--- src/rtl/frame_window_reader.sv ---
// frame_window_reader: walks one 3-row band of the line frame buffer left to
// right and hands 3x3 pixel windows to the edge-detection kernel over a
// valid/ready handshake. The band's top row is supplied per pass, and rows
// wrap modulo 3 from there.
module frame_window_reader #(
  parameter int P_COLUMNS     = 640,
  parameter int P_PIXEL_DEPTH = 24
) (
  input  logic                         I_CLK,
  input  logic                         I_RESET,
  input  logic                         I_START,
  input  logic [1:0]                   I_TOP_ROW,
  output logic [$clog2(P_COLUMNS)-1:0] O_FB_COLUMN,
  output logic [1:0]                   O_FB_ROW,
  output logic                         O_FB_READ_ENABLE,
  input  logic [P_PIXEL_DEPTH-1:0]     I_FB_PIXEL,
  output logic [9*P_PIXEL_DEPTH-1:0]   O_WINDOW,
  output logic                         O_VALID,
  input  logic                         I_READY,
  output logic                         O_BUSY,
  output logic                         O_DONE
);

  localparam int CW = $clog2(P_COLUMNS);
  localparam int PD = P_PIXEL_DEPTH;
  localparam logic [CW-1:0] LAST_COL = CW'(P_COLUMNS - 1);

  typedef enum logic [1:0] {
    S_IDLE,
    S_READ,
    S_CAPTURE,
    S_PRESENT
  } state_t;

  state_t          state_q, state_d;
  logic [1:0]      top_q, top_d;
  logic [1:0]      k_q, k_d;
  logic [1:0]      loaded_q, loaded_d;
  logic [CW-1:0]   col_q, col_d;
  logic [PD-1:0]   slot0_q, slot0_d;
  logic [PD-1:0]   slot1_q, slot1_d;
  logic [9*PD-1:0] window_q, window_d;
  logic [9*PD-1:0] window_shift;
  logic [3*PD-1:0] new_col;
  logic [2:0]      row_sum;
  logic [1:0]      fb_row;

  // Physical row for read k of the current column: (top + k) mod 3.
  assign row_sum = {1'b0, top_q} + {1'b0, k_q};
  assign fb_row  = (row_sum >= 3'd3) ? 2'(row_sum - 3'd3) : 2'(row_sum);

  // Slot 2 is not registered: it arrives on the bus during the capture cycle.
  assign new_col = {I_FB_PIXEL, slot1_q, slot0_q};

  // Window shifted one column left with the freshly read column on the right.
  for (genvar gi = 0; gi < 3; gi++) begin : g_shift
    assign window_shift[(3*gi+0)*PD +: PD] = window_q[(3*gi+1)*PD +: PD];
    assign window_shift[(3*gi+1)*PD +: PD] = window_q[(3*gi+2)*PD +: PD];
    assign window_shift[(3*gi+2)*PD +: PD] = new_col[gi*PD +: PD];
  end

  assign O_WINDOW = window_q;
  assign O_BUSY   = (state_q != S_IDLE);

  // Next-state, datapath updates and frame buffer / handshake outputs.
  always_comb begin
    state_d          = state_q;
    top_d            = top_q;
    k_d              = k_q;
    loaded_d         = loaded_q;
    col_d            = col_q;
    slot0_d          = slot0_q;
    slot1_d          = slot1_q;
    window_d         = window_q;
    O_FB_READ_ENABLE = 1'b0;
    O_FB_COLUMN      = '0;
    O_FB_ROW         = '0;
    O_VALID          = 1'b0;
    O_DONE           = 1'b0;
    case (state_q)
      S_IDLE: begin
        if (I_START) begin
          top_d    = (I_TOP_ROW == 2'd3) ? 2'd0 : I_TOP_ROW;
          col_d    = '0;
          loaded_d = 2'd0;
          k_d      = 2'd0;
          state_d  = S_READ;
        end
      end
      S_READ: begin
        O_FB_READ_ENABLE = 1'b1;
        O_FB_COLUMN      = col_q;
        O_FB_ROW         = fb_row;
        // Data on the bus now belongs to the read issued one cycle earlier.
        if (k_q == 2'd1) slot0_d = I_FB_PIXEL;
        if (k_q == 2'd2) slot1_d = I_FB_PIXEL;
        if (k_q == 2'd2) begin
          k_d     = 2'd0;
          state_d = S_CAPTURE;
        end else begin
          k_d = k_q + 2'd1;
        end
      end
      S_CAPTURE: begin
        window_d = window_shift;
        loaded_d = (loaded_q == 2'd3) ? 2'd3 : loaded_q + 2'd1;
        if (loaded_q >= 2'd2) begin
          state_d = S_PRESENT;
        end else begin
          col_d   = col_q + 1'b1;
          state_d = S_READ;
        end
      end
      S_PRESENT: begin
        O_VALID = 1'b1;
        if (I_READY) begin
          if (col_q == LAST_COL) begin
            O_DONE  = 1'b1;
            state_d = S_IDLE;
          end else begin
            col_d   = col_q + 1'b1;
            state_d = S_READ;
          end
        end
      end
      default: state_d = S_IDLE;
    endcase
  end

  // State and datapath registers; reset clears everything including the window.
  always_ff @(posedge I_CLK) begin
    if (I_RESET) begin
      state_q  <= S_IDLE;
      top_q    <= 2'd0;
      k_q      <= 2'd0;
      loaded_q <= 2'd0;
      col_q    <= '0;
      slot0_q  <= '0;
      slot1_q  <= '0;
      window_q <= '0;
    end else begin
      state_q  <= state_d;
      top_q    <= top_d;
      k_q      <= k_d;
      loaded_q <= loaded_d;
      col_q    <= col_d;
      slot0_q  <= slot0_d;
      slot1_q  <= slot1_d;
      window_q <= window_d;
    end
  end

endmodule

--- config.mk ---
export PLATFORM = asap7
export DESIGN_NAME = frame_window_reader
export DESIGN_NICKNAME = d
export VERILOG_FILES = /design/src/rtl/frame_window_reader.sv
export SDC_FILE = /design/constraint.sdc
export NUM_CORES = 1
export LEC_CHECK = 0
export BUFFER_PORTS_ARGS = -buffer_cell BUFx2_ASAP7_75t_R
export CORE_MARGIN = 1
export CORE_UTILIZATION = 50
export CORNER = WC
export CTS_CLUSTER_DIAMETER = 50
export CTS_CLUSTER_SIZE = 14
export DETAILED_ROUTE_END_ITERATION = 6
export PLACE_DENSITY = 0.72
export SETUP_SLACK_MARGIN = 5.0
export SYNTH_ARGS = -nofsm -noshare
export SYNTH_HDL_FRONTEND = slang
export SYNTH_SLANG_ARGS = --single-unit
--- constraint.sdc ---
# times in ps, capacitances in fF
create_clock -name I_CLK -period 515 [get_ports I_CLK]
set_input_delay 0 -clock I_CLK [delete_from_list [all_inputs] [get_ports I_CLK]]
set_output_delay 0 -clock I_CLK [all_outputs]
set_load 1 [all_outputs]
== Word-level counts from Yosys, hierarchy flattened ==
Cells that the tools add are included.
W data, S select, Z words.

* Add/sub/neg operators: 5
* Magnitude comparators: 2
* Equal/unequal tests: 13
* Muxes and demuxes: 25
* Reduce and logical (&&, ||, !) cells: 12

{| class="wikitable"
|+ Operators by type and width
! operator !! count
|-
| $mux W10 || 5
|-
| $pmux W10 S3 || 1
|-
| $mux W2 || 10
|-
| $add A10 B1 Y10 const B || 1
|-
| $eq A10 B10 Y1 const B || 1
|-
| $eq A2 B2 Y1 const B || 5
|-
| $ne A2 B2 Y1 const B || 5
|-
| $reduce_and A2 Y1 || 5
|-
| $pmux W2 S2 || 2
|-
| $pmux W2 S4 || 1
|-
| $mux W1 || 6
|-
| $reduce_bool A2 Y1 || 3
|-
| $reduce_and A5 Y1 || 1
|-
| $add A2 B1 Y2 const B || 2
|-
| $eq A2 B1 Y1 const B || 2
|-
| $add A2 B2 Y3 || 1
|-
| $ge A3 B2 Y1 const B || 1
|-
| $reduce_and A3 Y1 || 1
|-
| $reduce_bool A3 Y1 || 1
|-
| $ge A2 B2 Y1 const B || 1
|-
| $logic_not A2 Y1 || 1
|-
| $sub A2 B2 Y2 const B || 1
|}

* Bits in registers: 282
* Output and inout bits: 232

== Depth between registers and ports, before layout ==
* Depth after elaboration: 4
* Gate-level depth with buffers: 8
* Depth with buffers taken out: 5

== Worst setup path after synthesis ==
OpenSTA, ideal clock, no wires.

* Kind: register to register
* Start point: reg col_q[4]
* End point: reg col_q[8]
* Library setup time: 29.9 ps
* Arrival: 453.0 ps
* Required time: 485.1 ps
* Path slack: 32.1 ps
* Stages on the path, launching flop included: 7
* Path buffers: 1
* Period minus slack after synthesis: 482.9 ps
* Path through: DFFHQNx1 -> OR5x2 -> OR5x1 -> AND3x2 -> BUFx6f -> OR3x1 -> NAND3x2

* Cells in the longest elaborated chain, start to end: 4
* Elaborated cells on any way between the ends: 8

{| class="wikitable"
|+ RTL lines
! what !! RTL line !! text
|-
| from (decl) || 39 || <nowiki>logic [CW-1:0] col_q, col_d;</nowiki>
|-
| from (signal assigned) || 146 || <nowiki>col_q <= col_d;</nowiki>
|-
| $add A10 B1 Y10 || 110, 121 ||
|-
| $mux W10 || 117 || <nowiki>if (col_q == LAST_COL) begin</nowiki>
|-
| $mux W10 || 116 || <nowiki>if (I_READY) begin</nowiki>
|-
| $pmux W10 S3 || 80 || <nowiki>case (state_q)</nowiki>
|}

Several ways; a longest one is shown, not always the timed one. The select of a mux whose other input is x is not followed.
A chain may end at the register's enable or synchronous reset.

== Worst setup path in the final report ==
* Start point: reg col_q[2]
* End point: out O_DONE

* Cells in the longest elaborated chain, start to end: 4

{| class="wikitable"
|+ RTL lines
! what !! RTL line !! text
|-
| $eq A10 B10 Y1 || 117 ||
|-
| $mux W1 || 117 ||
|-
| $mux W1 || 116 ||
|-
| $mux W1 || 80 ||
|-
| to (decl) || 21 || <nowiki>output logic O_DONE</nowiki>
|}

Every way passes these cells.

==> qor.csv <==
stage,metric,value,unit
outcome,status,"complete, no violations",
run,MaxCap Viol Count,0,
setup_path,CP Data Arrival Time,489,ps
layout,share of cells above drive strength 1,0.474,
pwr,sequential power share,0.483,
logic_synthesis,"Seq/Total Area, Yosys",0.439,
setup_path,Setup CP Type,reg -> out,
logic_synthesis,top-count cell post-synth,BUFx2,
grt,total track usage,0.105,
route,TritonRoute pass-1 iters,4,
setup_path,Worst Path Required,515,ps
grt,first-pass GRT wire length,6270,um
route,Routed WL,4150,um
timing,Fmax,2040,MHz
floorplan,die area,456,um2
setup_path,CP endpoint,O_DONE,
layout,Ant. Diodes,0,
setup_path,worst reg-to-reg setup slack,29,ps
route,Vias,13059,
logic_synthesis,Synth cell types,31,
timing,fin crit share,0.950,
setup_path,slowest CP cell,OR5x2,
setup_path,Crit Path Max Fanout,2,
timing,clk_skew,10.5,ps
place,DP Wirelength,2720,um
floorplan,Top Ports,262,
logic_synthesis,Mapped Cells,1547,
clock_tree,Root Buffer,BUFx4,
floorplan,Initial Util,0.506,
pwr,Combinational Power Share,0.298,
logic_synthesis,synth cell count leaders,"BUFx2 (370), DFFHQNx1 (282), OA211x2 (265), INVx1 (239), AO21x1 (126)",
clock_tree,TritonCTS Sinks,282,
route,drt drc,0,
logic_synthesis,Mean Syn Cell Area,0.121,um2
route,DR iter-0 viols,369,
pwr,"IR drop worst, VDD",1.85,mV
clock_tree,CTS Buf Count,24,
floorplan,die width,21.4,um
logic_synthesis,syn_nets,1577,
layout,fin nets,1660,
logic_synthesis,largest area contributor in the netlist,DFFHQNx1,
setup_path,CP max stage delay,91,ps
min_path,hold path start,I_READY,
logic_synthesis,Synth Warn #,1,
layout,Layout area overhead,7.43,%
route,M3 WL,1950,um
timing,fin crit period,489,ps
logic_synthesis,Area contributors post-synth,"DFFHQNx1 (44%), OA211x2 (16%), BUFx2 (14%)",
timing,relative slew slack,0.200,
floorplan,Core ar.,371,um2
place,gpl congestion,0.551,
pwr,clock network power share,0.220,
place,placed cell area,186,um2
logic_synthesis,"flops & latches, synth",282,
setup_path,endpoint class of the critical path,output port,
setup_path,R2R Path End,slot0_q[22],
route,per-cell routed wire length,2.33,um
timing,max-slew violations,0,
setup_path,Worst Reg-to-Reg Cells,8,
pwr,sw frac,0.283,
grt,total grt overflow,0,
timing,RSZ-0062 raised after global routing,false,
logic_synthesis,"Async S/R FF share, synth",0,
clock_tree,H-tree depth,1,
timing,Tightest Pin Transition,256,ps
setup_path,CP Cell Sequence,"OR5x2, OR5x1, INVx1, AND3x1, BUFx2",
pwr,Pint,960,uW
grt,largest net degree at the start of global routing,84,
route,M4 routed WL,441,um
place,Port Buffer Count,261,
route,Avg Vias per Cell,7.34,
layout,final cell count without fillers,1779,
grt,vias in the first global route,11571,
route,M2 WL,1610,um
floorplan,die height,21.4,um
timing,final setup fails,0,
min_path,Min-Delay Path Class,in -> reg,
route,DRT antenna net count,0,
pwr,sw power,381,uW
timing,count of final hold-check violations,0,
timing,TNS Setup,0,ps
logic_synthesis,top-area cell type share of the netlist area,0.439,
clock_tree,"Clk Latency, worst-skew pair",142,ps
clock_tree,Bufs on Longest Clock Path,3,
setup_path,Crit Reg-Reg Startpoint,state_q[0],
clock_tree,TritonCTS clock tree,built,
logic_synthesis,"Top FF cell, synth",DFFHQNx1,
layout,fin area,201,um2
setup_path,crit start category,register,
clock_tree,Worst-path clk slew,29,ps
pwr,Pwr per Cell Area,6670,nW/um2
setup_path,critical path launch point,col_q[2],
logic_synthesis,"Cell Area, Synth",187,um2
place,placed insts,1603,
floorplan,row cnt,71,
layout,fin util,0.543,
pwr,Lkg Pwr,2.76,uW
==> metal layers <==
layer / global-route usage / vias to the layer above / part of all wire
M5: 0.0220 / 0 / 0.033
M2: 0.255 / 7047 / 0.39
M7: 0 / - / 0
M3: 0.205 / 837 / 0.47
M1: - / 5002 / -
M4: 0.0319 / 173 / 0.11
M6: 0 / 0 / 0
==> timing repair <==
| action | in CTS | in global routing |
|---|---|---|
| setup buffers | 3 | 2 |
| gates cloned | 0 | 0 |
| hold buffers | 131 | 7 |
| endpoints found under the hold margin | 90 | 7 |
| gates resized for setup | 4 | 5 |
| pin swaps | 2 | 0 |
| endpoints found under the setup margin | 9 | 10 |
==> worst max-delay path: cells and delay by family, from the launching register on <==
kind	cells	cell delay (ps)
buffers and inverters	2	50
AND/OR/NAND/NOR	3	210
flip-flops	1	86
==> flip-flops by register name, summed over array words and instances, names as in the netlist <==
register and cells:
O_WINDOW 216, slot0_q 24, slot1_q 24, col_q 10
k_q 2, loaded_q 2, state_q 2, top_q 2
==> through the flow <==
step,worst slack [ps],hold WS [ps],total power [uW]
finish,25.6,11.7,1340
global route,4.23,0.902,1390
CTS,9.73,0.360,1350
detailed placement,32.7,64.3,1050
global placement,39.9,63.2,1050
floorplan,32.1,21.1,1010
==> worst min path at each step <==
stage / to / cells past startpoint
2_1_floorplan: O_DONE / 1
3_3_place_gp: slot0_q[0] / 2
3_5_place_dp: slot1_q[3] / 2
4_1_cts: slot0_q[7] / 5
5_1_grt: slot0_q[19] / 5
6_report: state_q[0] / 7
==> logic make-up (layout without fill, tap and decap cells) <==
group	after synthesis	in the layout	share of synthesized area
AOI/OAI and AO/OA	411	411	0.236
xor gates and xnor gates	2	2	0.00171
buffers and inverters	619	709	0.206
and+or+nand+nor	233	233	0.117
DFF	282	282	0.439
==> power groups by stage <==
stage	sequential [uW]	combinational (uW)	clock, uW
floorplan	665	349	0
global placement	668	380	0
detailed placement	668	384	0
CTS	649	398	299
global route	651	421	315
finish	648	400	295
==> area by class of cell <==
type / count / area, um2
Clock buffer: 32 / 4.67
Clock inverter: 1 / 0.350
Fill cell: 1872 / 169
Inverter: 239 / 10.6
Multi-Input combinational cell: 646 / 66.5
Sequential cell: 282 / 82.3
Tap cell: 142 / 4.14
Timing Repair Buffer: 437 / 32.8
==> cell usage in the layout, fill, tap and decap left out <==
cell,n
OR4x2,2
AOI21x1,2
XNOR2x2,1
AND3x2,1
AO211x2,1
OAI22x1,1
OA21x2,14
BUFx3,4
INVx3,1
OR2x2,2
NAND2x1,105
OA211x2,265
CKINVDCx10,1
BUFx2,426
AND4x1,1
OR3x1,66
DFFHQNx1,280
BUFx6f,10
OR5x1,5
OR5x2,3
NOR2x1,11
INVx1,236
AND3x1,14
XOR2x2,1
OR2x4,3
AND2x2,5
BUFx5,4
BUFx4,3
NAND3x1,6
NAND3x2,3
DFFHQNx3,2
INVx4,2
OR4x1,6
BUFx8,22
AO21x1,126
OAI21x1,2
(Power assumes the default switching activity.)
